--- src/rtl/ifetch_if.sv ---
// ifetch_if: instruction-memory read bus between the fetch stage and imem.
// A request is held until acked; rdata is valid in the ack cycle.
interface ifetch_if #(
  parameter int AW = 16,
  parameter int DW = 32
);
  logic          im_req;
  logic [AW-1:0] im_addr;
  logic          im_ack;
  logic [DW-1:0] im_rdata;

  modport master (
    output im_req,
    output im_addr,
    input  im_ack,
    input  im_rdata
  );

  modport slave (
    input  im_req,
    input  im_addr,
    output im_ack,
    output im_rdata
  );
endinterface

--- src/rtl/ifetch.sv ---
// ifetch: SISC fetch stage -- PC, imem req/ack and prefetch queue.
// Define IFETCH_PREFETCH_EN for a 2-deep queue (1-deep otherwise).
module ifetch #(
  parameter int AW = 16,
  parameter int DW = 32
) (
  input  logic          clk,
  input  logic          rst_f,
  ifetch_if.master      im,
  output logic          fetch_valid,
  output logic [DW-1:0] read_data,
  output logic [AW-1:0] fetch_pc,
  input  logic          ir_load,
  input  logic          br_load,
  input  logic [AW-1:0] br_addr
);

`ifdef IFETCH_PREFETCH_EN
  localparam int D = 2;
`else
  localparam int D = 1;
`endif

  localparam logic [1:0] IDLE = 2'd0;
  localparam logic [1:0] REQ  = 2'd1;
  localparam logic [1:0] DROP = 2'd2;

  localparam logic [AW-1:0] ONE = {{(AW-1){1'b0}}, 1'b1};

  logic [1:0]    state;
  logic [1:0]    state_n;
  logic [AW-1:0] pc;
  logic [AW-1:0] pc_n;
  logic [AW-1:0] addr;
  logic [AW-1:0] addr_n;
  logic [1:0]    count;
  logic [1:0]    count_n;
  logic [1:0]    wr_idx;
  logic          push;
  logic          pop;
  logic          free;

  logic [DW-1:0] q_data [D];
  logic [AW-1:0] q_pc   [D];
  logic [DW-1:0] qd_n   [D];
  logic [AW-1:0] qp_n   [D];

  assign push   = (state == REQ) && im.im_ack && !br_load;
  assign pop    = ir_load && fetch_valid && !br_load;
  assign wr_idx = count - {1'b0, pop};

  always_comb begin
    count_n = count + {1'b0, push} - {1'b0, pop};
    if (br_load) begin
      count_n = '0;
    end
  end

  assign free = count_n < 2'(D);

  always_comb begin
    pc_n = pc;
    if (br_load) begin
      pc_n = br_addr;
    end else if (push) begin
      pc_n = pc + ONE;
    end
  end

  // DROP keeps the squashed address on the bus until its ack retires it
  always_comb begin
    state_n = state;
    unique case (state)
      IDLE: begin
        if (free) begin
          state_n = REQ;
        end
      end
      REQ: begin
        if (im.im_ack) begin
          state_n = free ? REQ : IDLE;
        end else if (br_load) begin
          state_n = DROP;
        end
      end
      DROP: begin
        if (im.im_ack) begin
          state_n = free ? REQ : IDLE;
        end
      end
      default: state_n = IDLE;
    endcase
  end

  always_comb begin
    addr_n = addr;
    if (state_n == REQ) begin
      addr_n = pc_n;
    end
  end

  always_comb begin
    for (int i = 0; i < D; i++) begin
      qd_n[i] = q_data[i];
      qp_n[i] = q_pc[i];
    end
    if (pop) begin
      for (int i = 0; i < D - 1; i++) begin
        qd_n[i] = q_data[i+1];
        qp_n[i] = q_pc[i+1];
      end
    end
    if (push) begin
      for (int i = 0; i < D; i++) begin
        if (wr_idx == 2'(i)) begin
          qd_n[i] = im.im_rdata;
          qp_n[i] = pc;
        end
      end
    end
  end

  always_ff @(posedge clk or negedge rst_f) begin
    if (!rst_f) begin
      state <= IDLE;
      pc    <= '0;
      addr  <= '0;
      count <= '0;
      for (int i = 0; i < D; i++) begin
        q_data[i] <= '0;
        q_pc[i]   <= '0;
      end
    end else begin
      state <= state_n;
      pc    <= pc_n;
      addr  <= addr_n;
      count <= count_n;
      for (int i = 0; i < D; i++) begin
        q_data[i] <= qd_n[i];
        q_pc[i]   <= qp_n[i];
      end
    end
  end

  assign im.im_req   = (state != IDLE);
  assign im.im_addr  = addr;
  assign fetch_valid = (count != 2'd0);
  assign read_data   = q_data[0];
  assign fetch_pc    = q_pc[0];

endmodule

--- src/flat_wrapper.sv ---
// flat-port wrapper written by rule: the top's interface ports become plain ports
module ifetch_flat 
#(
  parameter int AW = 16,
  parameter int DW = 32
)
  (clk, rst_f, fetch_valid, read_data, fetch_pc, ir_load, br_load, br_addr, im_im_req, im_im_addr, im_im_ack, im_im_rdata);
  ifetch_if #(.AW(AW), .DW(DW)) im_i ();
  input  logic clk;
  input  logic rst_f;
  output logic fetch_valid;
  output logic [DW-1:0] read_data;
  output logic [AW-1:0] fetch_pc;
  input  logic ir_load;
  input  logic br_load;
  input  logic [AW-1:0] br_addr;
  output wire logic [$bits(im_i.im_req)-1:0] im_im_req;
  output wire logic [$bits(im_i.im_addr)-1:0] im_im_addr;
  input wire logic [$bits(im_i.im_ack)-1:0] im_im_ack;
  input wire logic [$bits(im_i.im_rdata)-1:0] im_im_rdata;
  assign im_im_req = im_i.im_req;
  assign im_im_addr = im_i.im_addr;
  assign im_i.im_ack = im_im_ack;
  assign im_i.im_rdata = im_im_rdata;
  ifetch #(.AW(AW), .DW(DW)) u_core (.clk(clk), .rst_f(rst_f), .im(im_i), .fetch_valid(fetch_valid), .read_data(read_data), .fetch_pc(fetch_pc), .ir_load(ir_load), .br_load(br_load), .br_addr(br_addr));
endmodule
--- config.mk ---
export PLATFORM = asap7
export DESIGN_NAME = ifetch_flat
export DESIGN_NICKNAME = d
export VERILOG_FILES = /design/src/rtl/ifetch_if.sv /design/src/rtl/ifetch.sv /design/src/flat_wrapper.sv
export SDC_FILE = /design/constraint.sdc
export NUM_CORES = 1
export LEC_CHECK = 0
export BUFFER_PORTS_ARGS = -buffer_cell BUFx4_ASAP7_75t_R
export CAP_MARGIN = 10
export CORE_ASPECT_RATIO = 1.75
export CORE_MARGIN = 1.2
export CORE_UTILIZATION = 53
export CORNER = BC
export DETAILED_ROUTE_END_ITERATION = 12
export PLACE_DENSITY = 0.77
export SYNTH_ARGS = -nofsm -noshare
export SYNTH_HDL_FRONTEND = slang
export SYNTH_SLANG_ARGS = --single-unit
--- constraint.sdc ---
# times in ps, capacitances in fF
create_clock -name clk -period 270 [get_ports clk]
set_clock_uncertainty 20 [all_clocks]
set_input_delay 40.5 -clock clk [delete_from_list [all_inputs] [get_ports clk]]
set_output_delay 40.5 -clock clk [all_outputs]
set_load 2 [all_outputs]
==> report_table.html, run 1 <==
<table>
<tr><th>Metric</th><th>Value</th></tr>
<tr><th colspan="2">Timing</th></tr>
<tr><td>Post-route setup slack</td><td>20.87 ps</td></tr>
<tr><td>Final worst path period need</td><td>between 200 and 250 ps</td></tr>
<tr><td>Final hold violations</td><td>0</td></tr>
<tr><td>Setup repair after global routing missed its margin</td><td>no</td></tr>
<tr><td>Portion of the clock cycle consumed by the worst path in the final layout</td><td>0.9227</td></tr>
<tr><td>Setup TNS after final layout</td><td>0 ps</td></tr>
<tr><td>Maximum clock frequency</td><td>about 4000 MHz</td></tr>
<tr><td>Max-slew violation total from the final report</td><td>0</td></tr>
<tr><td>Number of failing setup endpoints in the final timing report</td><td>0</td></tr>
<tr><td>Actual transition at the worst max-transition pin</td><td>between 150 and 200 ps</td></tr>
<tr><td>Worst Hold Slack</td><td>0.9319 ps</td></tr>
<tr><td>Max_slew headroom</td><td>0.4248</td></tr>
<tr><th colspan="2">Placement</th></tr>
<tr><td>Worst slack after detailed placement</td><td>just under 9 ps</td></tr>
<tr><td>Routability congestion estimate</td><td>approximately 0.56</td></tr>
<tr><td>Placed cells</td><td>between 700 and 800</td></tr>
<tr><td>Post-detailed-placement half-perimeter wirelength</td><td>930.5 um</td></tr>
<tr><td>IO buf count</td><td>between 100 and 150</td></tr>
<tr><td>Area after DPL</td><td>77.57 um2</td></tr>
<tr><th colspan="2">Synthesis</th></tr>
<tr><td>Post-synthesis area per instance</td><td>~0.15 um2</td></tr>
<tr><td>Mapped cell area</td><td>about 60 um2</td></tr>
<tr><td>Post-synth top area cell</td><td>DFFASRHQNx1_ASAP7_75t_R</td></tr>
<tr><td>Most used DFF post-synth</td><td>DFFASRHQNx1_ASAP7_75t_R</td></tr>
<tr><td>Yosys synthesis warning count</td><td>1</td></tr>
<tr><td>Share of the yosys chip area belonging to registers</td><td>0.5336</td></tr>
<tr><td>Area contributors post-synth</td><td>DFFASRHQNx1_ASAP7_75t_R 53%, INVx1_ASAP7_75t_R 6.0%, OA21x2_ASAP7_75t_R 6.0%</td></tr>
<tr><td>Flop and latch count out of synthesis</td><td>84</td></tr>
<tr><td>FFs w/ async S/R, synth</td><td>1.000</td></tr>
<tr><td>Fraction of synthesized cell area taken by the top area cell type</td><td>0.5336</td></tr>
<tr><td>Yosys cell types</td><td>30</td></tr>
<tr><td>Most instantiated cells after synthesis</td><td>84 x DFFASRHQNx1_ASAP7_75t_R, 82 x INVx1_ASAP7_75t_R, 39 x AO21x1_ASAP7_75t_R</td></tr>
<tr><td>Synthesized netlist cell count</td><td>between 400 and 500</td></tr>
<tr><td>Library cell with the highest instance count after synthesis</td><td>DFFASRHQNx1_ASAP7_75t_R</td></tr>
<tr><th colspan="2">Clock network</th></tr>
<tr><td>Root buffer cell</td><td>BUFx4_ASAP7_75t_R</td></tr>
<tr><td>Number of sinks driven by the clock tree</td><td>84</td></tr>
<tr><td>Maximum buffer depth of the clock tree</td><td>2</td></tr>
<tr><td>CTS HTree Levels</td><td>3</td></tr>
<tr><td>Cts repair resizes</td><td>0</td></tr>
<tr><td>Inserted Clock Buffers</td><td>9</td></tr>
<tr><td>Clock tree from TritonCTS</td><td>built</td></tr>
<tr><td>Clock-pin slew reported for the worst setup and hold paths after clock tree synthesis</td><td>~20 ps</td></tr>
<tr><td>Source-to-sink clock delay at the later pin of the worst-skew pair</td><td>~48 ps</td></tr>
<tr><th colspan="2">Pwr</th></tr>
<tr><td>Net switching share of the total power</td><td>0.3235</td></tr>
<tr><td>Internal</td><td>roughly 1.3 mW</td></tr>
<tr><td>Pwr Density</td><td>23720 mW/mm2</td></tr>
<tr><td>P_sw</td><td>0.6198 mW</td></tr>
<tr><td>Proportion of power drawn by the clock network</td><td>0.152</td></tr>
<tr><td>Leakage component of the power</td><td>a little over 40 nW</td></tr>
<tr><td>Sequential Power Share</td><td>0.392</td></tr>
<tr><td>Maximum resistive drop on vdd</td><td>around 4700 uV</td></tr>
<tr><td>Pwr Total</td><td>between 1.5 and 2 mW</td></tr>
<tr><td>Combinational group share of total power</td><td>0.456</td></tr>
<tr><th colspan="2">Worst hold path</th></tr>
<tr><td>Number of cells on the worst hold path</td><td>3</td></tr>
<tr><td>Worst hold path type</td><td>input pin to flip-flop</td></tr>
<tr><td>HP Start</td><td>im_im_rdata[25]</td></tr>
<tr><td>Worst Hold End</td><td>u_core.read_data[25]</td></tr>
<tr><th colspan="2">Floorplanning</th></tr>
<tr><td>Initial Util</td><td>0.5460</td></tr>
<tr><td>Number of ports placed on the die boundary</td><td>around 120</td></tr>
<tr><td>Core Box Area</td><td>roughly 110 um2</td></tr>
<tr><td>Placement row count</td><td>between 50 and 60</td></tr>
<tr><td>Overall die height</td><td>16.44 um</td></tr>
<tr><td>X dimension of the die</td><td>roughly 10 um</td></tr>
<tr><td>Area of the die</td><td>171.3 um2</td></tr>
<tr><th colspan="2">Layout</th></tr>
<tr><td>NumNets Final</td><td>688</td></tr>
<tr><td>Final design area excluding fillers</td><td>a little over 80 um2</td></tr>
<tr><td>Fraction of layout cells with a size suffix above 1</td><td>0.4063</td></tr>
<tr><td>Layout Utilization</td><td>0.7392</td></tr>
<tr><td>Number of non-filler instances in the completed layout</td><td>~740</td></tr>
<tr><td>Area Overhead vs Synth</td><td>35.40%</td></tr>
<tr><td>Antenna cell count</td><td>0</td></tr>
<tr><th colspan="2">Detailed routing</th></tr>
<tr><td>DRT Wirelength</td><td>1202 um</td></tr>
<tr><td>Number of DRC violations after detailed routing</td><td>0</td></tr>
<tr><td>Number of antenna-violating nets in the routed design</td><td>0</td></tr>
<tr><td>Total vias in the final route</td><td>4314</td></tr>
<tr><td>TritonRoute pass-1 iters</td><td>3</td></tr>
<tr><td>DRC violation total after the first TritonRoute iteration</td><td>105</td></tr>
<tr><td>Routed len/inst</td><td>approximately 1.6 um</td></tr>
<tr><td>Via density</td><td>slightly below 6</td></tr>
<tr><th colspan="2">Critical path</th></tr>
<tr><td>Startpoint kind of the worst setup timing path</td><td>flip-flop</td></tr>
<tr><td>Slowest stage cell, crit path</td><td>DFFASRHQNx1_ASAP7_75t_R</td></tr>
<tr><td>Worst reg2reg path depth</td><td>7</td></tr>
<tr><td>Arr. time, crit path</td><td>approximately 260 ps</td></tr>
<tr><td>Type of destination of the critical path</td><td>flip-flop</td></tr>
<tr><td>Worst flop-to-flop path endpoint</td><td>u_core.im.im_addr[7]</td></tr>
<tr><td>Slowest Stage Delay on Critical Path</td><td>between 50 and 60 ps</td></tr>
<tr><td>Crit Reg-Reg Startpoint</td><td>u_core.state[1]</td></tr>
<tr><td>Critical path start-end classification</td><td>flip-flop to flip-flop</td></tr>
<tr><td>Crit-path cells</td><td>AND2x2 -&gt; NAND2x1 -&gt; XNOR2x2 -&gt; AO221x1 -&gt; BUFx3 -&gt; AND3x1 -&gt; AOI21x1</td></tr>
<tr><td>Cell family with the largest share of critical-path delay</td><td>simple AND/OR/NAND/NOR gates</td></tr>
<tr><td>Stages on worst setup path</td><td>7</td></tr>
<tr><td>Buffering stage count on the worst path with inverters included</td><td>1</td></tr>
<tr><td>Worst R2R Setup Slack</td><td>21 ps</td></tr>
<tr><td>Crit Path Max Fanout</td><td>16</td></tr>
<tr><td>CP required</td><td>around 280 ps</td></tr>
<tr><th colspan="2">Flow run</th></tr>
<tr><td>MaxCap Viol Count</td><td>0</td></tr>
<tr><th colspan="2">Global routing</th></tr>
<tr><td>Number of global-route vias before repair</td><td>just over 4000</td></tr>
<tr><td>First-pass GRT wire length</td><td>between 1500 and 2000 um</td></tr>
<tr><td>GRT overflow</td><td>0</td></tr>
<tr><td>Pin count of the biggest net entering global routing</td><td>85</td></tr>
<tr><td>Overall global routing resource usage</td><td>0.08680</td></tr>
<tr><th colspan="2">Status</th></tr>
<tr><td>Run status</td><td>completed</td></tr>
</table>
-- per-layer routing --
layer | vias to the layer above | GRT usage | routed length [um]
M1 | 1640 | - | -
M2 | 2359 | 0.1718 | 408
M3 | 253 | 0.1869 | 624
M4 | 62 | 0.02899 | 109
M5 | 0 | 0.03591 | 60
M6 | 0 | 0 | 0
M7 | - | 0 | 0
-- how the worst max path moves through the flow --
stage,startpoint,endpoint
after floorplan,u_core.state[0],u_core.im.im_addr[5]
after global placement,br_load,u_core.im.im_addr[8]
after detailed placement,br_load,u_core.im.im_addr[7]
after CTS,u_core.state[1],u_core.im.im_addr[7]
after global routing,u_core.state[1],u_core.im.im_addr[14]
final,u_core.state[1],u_core.im.im_addr[7]
-- logic make-up (layout without fill, tap and decap cells) --
group           count (synthesis)  after routing  synth area share
simple gates                  117            117            0.1786
buf+inv                       101            247           0.08942
compound gates                 92             92            0.1547
flops                          84             84            0.5336
xor+xnor                       15             15           0.04080
fa+ha+maj                       1              1          0.002199
other cells                     1             84         0.0007330
-- power groups by stage --
stage	registers, mW	clock network [mW]	logic, mW
after CTS	0.751	0.296	0.876
after detailed placement	0.763	0	0.870
after global routing	0.759	0.307	0.914
after global placement	0.761	0	0.862
final	0.751	0.292	0.873
after floorplan	0.753	0	0.512
-- repair_timing --
action,CTS,global route
hold buffers,7,14
setup buffers,0,0
hold endpoints to repair,6,15
-- layout by cell type, fill, tap and decap left out, drive strengths merged --
master,n
NAND2,37
OA211,1
MAJ,1
DFFASRHQN,84
AO221,1
BUF,162
INV,85
OA21,35
XOR2,2
AOI21,13
OR3,12
OR2,5
AND2,37
AO31,1
NOR2,2
NOR3,1
AO21,39
AND3,13
OAI21,2
OR4,7
XNOR2,13
TIEHI,84
OR5,3
-- state kept, by name (all words and copies together), names as in the netlist --
signal,cells
u_core.count,2
u_core.im.im_addr,16
u_core.fetch_pc,16
u_core.pc,16
u_core.state,2
u_core.read_data,32
-- worst register-to-register path, stage delays in order (launching register included) --
cell                     delay (ps)
DFFASRHQNx1_ASAP7_75t_R          55
AND2x2_ASAP7_75t_R               26
NAND2x1_ASAP7_75t_R              19
XNOR2x2_ASAP7_75t_R              31
AO221x1_ASAP7_75t_R              28
BUFx3_ASAP7_75t_R                26
AND3x1_ASAP7_75t_R               21
AOI21x1_ASAP7_75t_R              10
-- cell type report --
| type | count | area, um2 |
|---|---|---|
| Sequential cell | 84 | 31.84 |
| Fill cell | 599 | 28.50 |
| Multi-Input combinational cell | 225 | 22.45 |
| Timing Repair Buffer | 149 | 14.57 |
| Tie cell | 84 | 3.674 |
| Inverter | 82 | 3.587 |
| Tap cell | 102 | 2.974 |
| Clock buffer | 13 | 1.473 |
| Clock inverter | 3 | 0.2333 |
Power figures use the tool's default switching activity.
==> inputs of run 2 (changes only) <==
==> constraint.sdc (replaced) <==
# times in ps, capacitances in fF
create_clock -name clk -period 270 [get_ports clk]
set_clock_uncertainty 20 [all_clocks]
set_input_delay 13.5 -clock clk [delete_from_list [all_inputs] [get_ports clk]]
set_output_delay 13.5 -clock clk [all_outputs]
set_load 2 [all_outputs]
==> run 2 against run 1 <==
  * Global-route usage increased by 1.6 points
  * Critical path depth stayed put
  * Clock power barely moved
  * Routed wire length up 20%
  * Core utilization rose by 9.2 points
  * Sequential share of layout area shrank 4.4 points
  * Worst hold slack gained 0.41 ps
  * Maximum frequency is 1.1% lower
  * Final cell count up 18%
  * Total power grew 3.1%
==> report_table.html, run 2 (synthesis results as in run 1) <==
<table>
<tr><th>Metric</th><th>Value</th></tr>
<tr><th colspan="2">Status</th></tr>
<tr><td>Run status</td><td>completed</td></tr>
<tr><th colspan="2">Clock network</th></tr>
<tr><td>Maximum buffer depth of the clock tree</td><td>2 (unchanged)</td></tr>
<tr><td>Clock tree from TritonCTS</td><td>built</td></tr>
<tr><td>CTS HTree Levels</td><td>3 (unchanged)</td></tr>
<tr><td>Root buffer cell</td><td>BUFx4_ASAP7_75t_R</td></tr>
<tr><td>Inserted Clock Buffers</td><td>9 (unchanged)</td></tr>
<tr><td>Post-CTS setup repair buffer count</td><td>0 (unchanged)</td></tr>
<tr><td>Clock-pin slew reported for the worst setup and hold paths after clock tree synthesis</td><td>19 ps (about the same)</td></tr>
<tr><td>Source-to-sink clock delay at the later pin of the worst-skew pair</td><td>48 ps (about the same)</td></tr>
<tr><td>Number of sinks driven by the clock tree</td><td>84 (unchanged)</td></tr>
<tr><th colspan="2">Placement</th></tr>
<tr><td>Post-detailed-placement half-perimeter wirelength</td><td>932.6 um (+0.23%)</td></tr>
<tr><td>Area after DPL</td><td>77.42 um2 (-0.19%)</td></tr>
<tr><td>Worst slack after detailed placement</td><td>24.81 ps (+16.08 ps)</td></tr>
<tr><td>Routability congestion estimate</td><td>0.5416 (-3.0%)</td></tr>
<tr><td>IO buf count</td><td>118 (unchanged)</td></tr>
<tr><th colspan="2">Timing</th></tr>
<tr><td>Setup repair after global routing missed its margin</td><td>no</td></tr>
<tr><td>Actual transition at the worst max-transition pin</td><td>158.8 ps (-25.23 ps)</td></tr>
<tr><td>Setup TNS after final layout</td><td>0 ps (unchanged)</td></tr>
<tr><td>Number of failing setup endpoints in the final timing report</td><td>0 (unchanged)</td></tr>
<tr><td>Final worst path period need</td><td>252.0 ps (+2.844 ps)</td></tr>
<tr><td>Max_slew headroom</td><td>0.5036 (+0.07884)</td></tr>
<tr><td>Post-route setup slack</td><td>18.03 ps (-2.844 ps)</td></tr>
<tr><td>Worst Hold Slack</td><td>1.338 ps (+0.4058 ps)</td></tr>
<tr><td>Final hold violations</td><td>0 (unchanged)</td></tr>
<tr><td>Portion of the clock cycle consumed by the worst path in the final layout</td><td>0.9332 (+0.01053)</td></tr>
<tr><td>Max-slew violation total from the final report</td><td>0 (unchanged)</td></tr>
<tr><td>Maximum clock frequency</td><td>3969 MHz (-1.1%)</td></tr>
<tr><th colspan="2">Global routing</th></tr>
<tr><td>Overall global routing resource usage</td><td>0.1032 (+0.01643)</td></tr>
<tr><td>Number of global-route vias before repair</td><td>4913 (+20%)</td></tr>
<tr><td>First-pass GRT wire length</td><td>2299 um (+19%)</td></tr>
<tr><td>GRT overflow</td><td>0 (unchanged)</td></tr>
<tr><td>Pin count of the biggest net entering global routing</td><td>85 (unchanged)</td></tr>
<tr><th colspan="2">Detailed routing</th></tr>
<tr><td>Number of antenna-violating nets in the routed design</td><td>0 (unchanged)</td></tr>
<tr><td>Total length of routed M4 wires</td><td>144 um (+32%)</td></tr>
<tr><td>DRC violation total after the first TritonRoute iteration</td><td>144 (+37%)</td></tr>
<tr><td>M2 wire length</td><td>464 um (+14%)</td></tr>
<tr><td>Total vias in the final route</td><td>5007 (+16%)</td></tr>
<tr><td>Routed len/inst</td><td>1.644 um (+1.5%)</td></tr>
<tr><td>DRT Wirelength</td><td>1443 um (+20%)</td></tr>
<tr><td>Via density</td><td>5.703 (-1.9%)</td></tr>
<tr><td>Number of DRC violations after detailed routing</td><td>0 (unchanged)</td></tr>
<tr><td>Routed wl M3</td><td>774 um (+24%)</td></tr>
<tr><td>TritonRoute pass-1 iters</td><td>4 (+1)</td></tr>
<tr><th colspan="2">Floorplanning</th></tr>
<tr><td>Core Box Area</td><td>109.3 um2 (unchanged)</td></tr>
<tr><td>Initial Util</td><td>0.5460 (unchanged)</td></tr>
<tr><td>Number of ports placed on the die boundary</td><td>119 (unchanged)</td></tr>
<tr><td>X dimension of the die</td><td>10.42 um (unchanged)</td></tr>
<tr><td>Overall die height</td><td>16.44 um (unchanged)</td></tr>
<tr><td>Placement row count</td><td>51 (unchanged)</td></tr>
<tr><td>Area of the die</td><td>171.3 um2 (unchanged)</td></tr>
<tr><th colspan="2">Layout</th></tr>
<tr><td>Most used cells in the layout excluding fill and tap cells</td><td>160 x BUFx2_ASAP7_75t_R, 127 x BUFx4_ASAP7_75t_R, 84 x DFFASRHQNx1_ASAP7_75t_R, 84 x TIEHIx1_ASAP7_75t_R, 82 x INVx1_ASAP7_75t_R</td></tr>
<tr><td>Number of flip-flops under the largest register name</td><td>32 (unchanged)</td></tr>
<tr><td>Antenna cell count</td><td>0 (unchanged)</td></tr>
<tr><td>Most frequent standard cell in the layout excluding fill and tap cells</td><td>BUFx2_ASAP7_75t_R</td></tr>
<tr><td>Area Overhead vs Synth</td><td>52.21%</td></tr>
<tr><td>Count of filler cells inserted in the layout</td><td>479 (-20%)</td></tr>
<tr><td>Multi-input logic area</td><td>22.45 um2 (unchanged)</td></tr>
<tr><td>Fraction of layout cells with a size suffix above 1</td><td>0.5103 (+0.1041)</td></tr>
<tr><td>Final design area excluding fillers</td><td>90.83 um2 (+12%)</td></tr>
<tr><td>Register cell area after layout</td><td>31.84 um2 (unchanged)</td></tr>
<tr><td>NumNets Final</td><td>826 (+20%)</td></tr>
<tr><th colspan="2">Pwr</th></tr>
<tr><td>Leakage component of the power</td><td>47.13 nW (+17%)</td></tr>
<tr><td>Combinational group share of total power</td><td>0.471 (+0.015)</td></tr>
<tr><td>Sequential Power Share</td><td>0.381 (-0.011)</td></tr>
<tr><td>Internal</td><td>1.339 mW (+3.3%)</td></tr>
<tr><td>Pwr Total</td><td>1.976 mW (+3.1%)</td></tr>
<tr><td>P_sw</td><td>0.6367 mW (+2.7%)</td></tr>
<tr><td>Proportion of power drawn by the clock network</td><td>0.148 (-0.004)</td></tr>
<tr><td>Pwr Density</td><td>21760 mW/mm2 (-8.3%)</td></tr>
<tr><td>Maximum resistive drop on vdd</td><td>5179 uV (+11%)</td></tr>
<tr><td>Net switching share of the total power</td><td>0.3222 (-0.001279)</td></tr>
<tr><th colspan="2">Critical path</th></tr>
<tr><td>Crit Path Max Fanout</td><td>16 (unchanged)</td></tr>
<tr><td>Type of destination of the critical path</td><td>flip-flop</td></tr>
<tr><td>Critical path start-end classification</td><td>flip-flop to flip-flop</td></tr>
<tr><td>CP required</td><td>284 ps (about the same)</td></tr>
<tr><td>Startpoint kind of the worst setup timing path</td><td>flip-flop</td></tr>
<tr><td>Arr. time, crit path</td><td>266 ps (+3 ps)</td></tr>
<tr><th colspan="2">Flow run</th></tr>
<tr><td>MaxCap Viol Count</td><td>0 (unchanged)</td></tr>
<tr><th colspan="2">Worst hold path</th></tr>
<tr><td>Worst hold path type</td><td>input pin to flip-flop</td></tr>
</table>
run 2: cell type report:
cell class	instances	share of cell area
Sequential cell	84	0.3506
Timing Repair Buffer	287	0.2714
Multi-Input combinational cell	225	0.2472
Tie cell	84	0.04045
Inverter	82	0.03949
Tap cell	102	0.03274
Clock buffer	13	0.01734
Clock inverter	1	0.0008026
run 2: metal layers:
| layer | share of wire | up-vias | GRT usage |
|---|---|---|---|
| M7 | 0 | - | 0 |
| M2 | 0.32 | 2641 | 0.2063 |
| M6 | 0 | 0 | 0 |
| M5 | 0.042 | 0 | 0.03254 |
| M1 | - | 1914 | - |
| M4 | 0.10 | 78 | 0.03437 |
| M3 | 0.54 | 374 | 0.2285 |
run 2: path summary, 6_finish.rpt:
kind | from | to | slack, ps | cells past startpoint
max | u_core.state[1] | u_core.im.im_addr[13] | 18 | 7
min | br_addr[12] | u_core.im.im_addr[12] | 1 | 6
max reg2reg | u_core.state[1] | u_core.im.im_addr[13] | 18 | 7
min reg2reg | u_core.read_data[4] | u_core.read_data[4] | 28 | 2
max in group asynchronous | rst_f | u_core.im.im_addr[13] | 168 | 6
min in group asynchronous | rst_f | u_core.read_data[9] | 7 | 6
run 2: repair_timing:
item,4_1_cts,5_1_grt
hold endpoints to repair,150,8
hold buffers,145,15
endpoints found under the setup margin,0,0
run 2: power groups by stage:
stage / sequential [mW] / combinational (mW) / clock [mW]
floorplan: 0.753 / 0.512 / 0
global placement: 0.761 / 0.860 / 0
detailed placement: 0.763 / 0.868 / 0
CTS: 0.751 / 0.922 / 0.295
global route: 0.760 / 0.967 / 0.309
finish: 0.752 / 0.931 / 0.293
run 2: stage by stage:
stage               cells  utilization
global placement      704       0.7083
finish                878       0.8310
detailed placement    704       0.7083
global route          878       0.8310
CTS                   863       0.8210
floorplan             494            -
run 2: critical path, cell delays in order, from the launching register on:
cell and delay [ps]:
DFFASRHQNx1_ASAP7_75t_R 55, AND2x2_ASAP7_75t_R 26, NAND2x1_ASAP7_75t_R 19, XNOR2x2_ASAP7_75t_R 31
AO221x1_ASAP7_75t_R 27, BUFx3_ASAP7_75t_R 25, AND3x1_ASAP7_75t_R 19, AOI21x1_ASAP7_75t_R 10
==> inputs of run 3 (changes only) <==
--- a/config.mk
+++ b/config.mk
@@ -14,4 +14,5 @@
 export DETAILED_ROUTE_END_ITERATION = 12
 export PLACE_DENSITY = 0.77
+export RECOVER_POWER = 100
 export SYNTH_ARGS = -nofsm -noshare
 export SYNTH_HDL_FRONTEND = slang
==> constraint.sdc (replaced) <==
# times in ps, capacitances in fF
create_clock -name clk -period 270 [get_ports clk]
set_clock_uncertainty 20 [all_clocks]
set_input_delay 54 -clock clk [delete_from_list [all_inputs] [get_ports clk]]
set_output_delay 54 -clock clk [all_outputs]
set_load 2 [all_outputs]
==> run 3 against run 2 <==
  * Core utilization shrank 10 points
  * Worst setup slack lost 5.3 ps
  * Critical path depth unchanged
  * First-iteration DRC count down 67%
  * Global-route usage shrank 1.6 points
  * Combinational power decreased by 6.9%
==> report_table.html, run 3 (synthesis results as in run 1) <==
<table>
<tr><th>Metric</th><th>Value</th></tr>
<tr><th colspan="2">Critical path</th></tr>
<tr><td>Arr. time, crit path</td><td>271 ps (+6 ps)</td></tr>
<tr><td>Slowest stage cell, crit path</td><td>DFFASRHQNx1_ASAP7_75t_R</td></tr>
<tr><td>Crit Reg-Reg Startpoint</td><td>u_core.count[0]</td></tr>
<tr><td>Worst reg2reg path depth</td><td>7 (unchanged)</td></tr>
<tr><td>Critical path start-end classification</td><td>flip-flop to flip-flop</td></tr>
<tr><td>Type of destination of the critical path</td><td>flip-flop</td></tr>
<tr><td>CP required</td><td>284 ps (about the same)</td></tr>
<tr><td>Slowest Stage Delay on Critical Path</td><td>56 ps (about the same)</td></tr>
<tr><td>Crit-path cells</td><td>OR3x1 -&gt; OR3x1 -&gt; OA211x2 -&gt; AO221x1 -&gt; BUFx2 -&gt; AND3x1 -&gt; AOI21x1</td></tr>
<tr><td>Worst flop-to-flop path endpoint</td><td>u_core.im.im_addr[14]</td></tr>
<tr><td>Worst R2R Setup Slack</td><td>13 ps (-5 ps)</td></tr>
<tr><td>Crit Path Max Fanout</td><td>16 (unchanged)</td></tr>
<tr><td>Critical path capture point</td><td>u_core.im.im_addr[14]</td></tr>
<tr><td>Library cell appearing most often on the critical path</td><td>OR3x1_ASAP7_75t_R</td></tr>
<tr><td>Stages on worst setup path</td><td>7 (unchanged)</td></tr>
<tr><td>Startpoint kind of the worst setup timing path</td><td>flip-flop</td></tr>
<tr><td>Origin of the worst setup path</td><td>u_core.count[0]</td></tr>
<tr><td>Cell family with the largest share of critical-path delay</td><td>simple AND/OR/NAND/NOR gates</td></tr>
<tr><td>Buffering stage count on the worst path with inverters included</td><td>1 (unchanged)</td></tr>
<tr><th colspan="2">Pwr</th></tr>
<tr><td>Maximum resistive drop on vdd</td><td>5306 uV (+2.5%)</td></tr>
<tr><td>Proportion of power drawn by the clock network</td><td>0.163 (+0.015)</td></tr>
<tr><td>Net switching share of the total power</td><td>0.3268 (+0.004596)</td></tr>
<tr><td>Combinational group share of total power</td><td>0.448 (-0.023)</td></tr>
<tr><td>Pwr Density</td><td>24320 mW/mm2 (+12%)</td></tr>
<tr><td>P_sw</td><td>0.6318 mW (-0.76%)</td></tr>
<tr><td>Internal</td><td>1.302 mW (-2.8%)</td></tr>
<tr><td>Sequential Power Share</td><td>0.388 (+0.007)</td></tr>
<tr><td>Leakage component of the power</td><td>39.48 nW (-16%)</td></tr>
<tr><th colspan="2">Detailed routing</th></tr>
<tr><td>DRT Wirelength</td><td>1193 um (-17%)</td></tr>
<tr><td>Total vias in the final route</td><td>4148 (-17%)</td></tr>
<tr><td>Number of antenna-violating nets in the routed design</td><td>0 (unchanged)</td></tr>
<tr><td>Routed len/inst</td><td>1.648 um (+0.26%)</td></tr>
<tr><td>DRC violation total after the first TritonRoute iteration</td><td>48 (-67%)</td></tr>
<tr><td>TritonRoute pass-1 iters</td><td>3 (-1)</td></tr>
<tr><td>Via density</td><td>5.729 (+0.47%)</td></tr>
<tr><td>Number of DRC violations after detailed routing</td><td>0 (unchanged)</td></tr>
<tr><th colspan="2">Timing</th></tr>
<tr><td>Max_slew headroom</td><td>0.07488 (-0.4287)</td></tr>
<tr><td>Final hold violations</td><td>0 (unchanged)</td></tr>
<tr><td>Setup repair after global routing missed its margin</td><td>no</td></tr>
<tr><td>Max-slew violation total from the final report</td><td>0 (unchanged)</td></tr>
<tr><td>Maximum clock frequency</td><td>3887 MHz (-2.1%)</td></tr>
<tr><td>Number of failing setup endpoints in the final timing report</td><td>0 (unchanged)</td></tr>
<tr><td>Actual transition at the worst max-transition pin</td><td>296.0 ps (+137.2 ps)</td></tr>
<tr><td>Setup TNS after final layout</td><td>0 ps (unchanged)</td></tr>
<tr><td>Final worst path period need</td><td>257.3 ps (+5.325 ps)</td></tr>
<tr><td>Portion of the clock cycle consumed by the worst path in the final layout</td><td>0.9530 (+0.01972)</td></tr>
<tr><th colspan="2">Layout</th></tr>
<tr><td>Count of filler cells inserted in the layout</td><td>632 (+32%)</td></tr>
<tr><td>NumNets Final</td><td>670 (-19%)</td></tr>
<tr><td>Fraction of layout cells with a size suffix above 1</td><td>0.3891 (-0.1212)</td></tr>
<tr><td>Most frequent standard cell in the layout excluding fill and tap cells</td><td>BUFx4_ASAP7_75t_R</td></tr>
<tr><td>Most used cells in the layout excluding fill and tap cells</td><td>126 x BUFx4_ASAP7_75t_R, 84 x DFFASRHQNx1_ASAP7_75t_R, 84 x TIEHIx1_ASAP7_75t_R</td></tr>
<tr><td>Antenna cell count</td><td>0 (unchanged)</td></tr>
<tr><td>Number of flip-flops under the largest register name</td><td>32 (unchanged)</td></tr>
<tr><td>Area Overhead vs Synth</td><td>33.23%</td></tr>
<tr><td>Layout Utilization</td><td>0.7274 (-0.1036)</td></tr>
<tr><th colspan="2">Floorplanning</th></tr>
<tr><td>Initial Util</td><td>0.5460 (unchanged)</td></tr>
<tr><td>Core Box Area</td><td>109.3 um2 (unchanged)</td></tr>
<tr><td>Area of the die</td><td>171.3 um2 (unchanged)</td></tr>
<tr><td>Placement row count</td><td>51 (unchanged)</td></tr>
<tr><td>Number of ports placed on the die boundary</td><td>119 (unchanged)</td></tr>
<tr><td>Overall die height</td><td>16.44 um (unchanged)</td></tr>
<tr><td>X dimension of the die</td><td>10.42 um (unchanged)</td></tr>
<tr><th colspan="2">Global routing</th></tr>
<tr><td>Overall global routing resource usage</td><td>0.08738 (-0.01585)</td></tr>
<tr><td>First-pass GRT wire length</td><td>1942 um (-16%)</td></tr>
<tr><td>Pin count of the biggest net entering global routing</td><td>85 (unchanged)</td></tr>
<tr><td>Number of global-route vias before repair</td><td>4040 (-18%)</td></tr>
<tr><td>M4 Resource Use GR</td><td>0.02525 (-0.009119)</td></tr>
<tr><td>GRT overflow</td><td>0 (unchanged)</td></tr>
<tr><td>Global routing M3 resource utilization</td><td>0.1800 (-0.04851)</td></tr>
<tr><td>Most Crowded Layer GR</td><td>M2</td></tr>
<tr><td>M2 routing resource usage after global routing</td><td>0.1862 (-0.02010)</td></tr>
<tr><th colspan="2">Clock network</th></tr>
<tr><td>Cts repair resizes</td><td>0</td></tr>
<tr><td>Clock-pin slew reported for the worst setup and hold paths after clock tree synthesis</td><td>20 ps (about the same)</td></tr>
<tr><td>Clock tree from TritonCTS</td><td>built</td></tr>
<tr><td>Maximum buffer depth of the clock tree</td><td>2 (unchanged)</td></tr>
<tr><td>CTS HTree Levels</td><td>3 (unchanged)</td></tr>
<tr><td>Root buffer cell</td><td>BUFx4_ASAP7_75t_R</td></tr>
<tr><td>Source-to-sink clock delay at the later pin of the worst-skew pair</td><td>48 ps (about the same)</td></tr>
<tr><td>Number of sinks driven by the clock tree</td><td>84 (unchanged)</td></tr>
<tr><td>Inserted Clock Buffers</td><td>9 (unchanged)</td></tr>
<tr><th colspan="2">Status</th></tr>
<tr><td>Run status</td><td>completed</td></tr>
<tr><th colspan="2">Placement</th></tr>
<tr><td>Post-detailed-placement half-perimeter wirelength</td><td>917.4 um (-1.6%)</td></tr>
<tr><td>IO buf count</td><td>118 (unchanged)</td></tr>
<tr><td>Routability congestion estimate</td><td>0.5534 (+2.2%)</td></tr>
<tr><th colspan="2">Worst hold path</th></tr>
<tr><td>Worst hold path type</td><td>input pin to flip-flop</td></tr>
<tr><th colspan="2">Flow run</th></tr>
<tr><td>MaxCap Viol Count</td><td>0 (unchanged)</td></tr>
</table>
-- run 3: power groups by stage --
stage	Sequential (mW)	Clock [mW]	Combinational (mW)
after floorplan	0.753	0	0.512
after global placement	0.762	0	0.866
after detailed placement	0.763	0	0.874
after CTS	0.750	0.319	0.878
after global routing	0.759	0.331	0.906
final	0.751	0.316	0.867
-- run 3: worst min path at each step --
stage | startpoint | end | slack [ps] | cells after the start
floorplan | rst_f | u_core.count[0] | 17 | 0
CTS | br_addr[2] | u_core.pc[2] | 2 | 3
global placement | u_core.read_data[0] | u_core.read_data[0] | 27 | 2
detailed placement | u_core.read_data[23] | u_core.read_data[23] | 28 | 2
global route | im_im_ack | u_core.state[1] | 7 | 3
finish | im_im_ack | u_core.state[1] | 8 | 3
-- run 3: metrics by stage --
stage | area, um2 | setup slack [ps] | total power, mW | cells | hold slack, ps
2_1_floorplan | 63.31 | 34.22 | 1.264 | 494 | 17.10
4_1_cts | 79.59 | 22.28 | 1.947 | 723 | 1.512
3_5_place_dp | 77.65 | 5.088 | 1.636 | 706 | 27.52
3_3_place_gp | 77.65 | 7.747 | 1.628 | 706 | 27.45
6_report | 79.50 | 12.70 | 1.934 | 724 | 8.194
5_1_grt | 79.50 | 8.609 | 1.996 | 724 | 6.526
-- run 3: worst min-delay path: cells and delay by family --
| family | cells | cell delay [ps] |
|---|---|---|
| AOI/OAI and AO/OA | 1 | 7 |
| buffers and inverters | 2 | 28 |
-- run 3: repair_timing --
action	in CTS	in global routing
endpoints found under the hold margin	1	1
hold buffers	1	1
setup buffers	0	0
-- run 3: cell type report --
| class | count | area (um2) | area share |
|---|---|---|---|
| Tie cell | 84 | 3.674 | 0.04621 |
| Multi-Input combinational cell | 225 | 22.39 | 0.2817 |
| Timing Repair Buffer | 131 | 13.17 | 0.1656 |
| Inverter | 82 | 3.587 | 0.04511 |
| Clock inverter | 4 | 0.3645 | 0.004585 |
| Tap cell | 102 | 2.974 | 0.03741 |
| Clock buffer | 12 | 1.502 | 0.01889 |
| Sequential cell | 84 | 31.84 | 0.4005 |
-- run 3: routing by layer --
| metal | routed length (um) | up-vias |
|---|---|---|
| M2 | 413 | 2209 |
| M4 | 116 | 68 |
| M6 | 0 | 0 |
| M1 | - | 1606 |
| M3 | 591 | 265 |
| M5 | 72 | 0 |
| M7 | 0 | - |
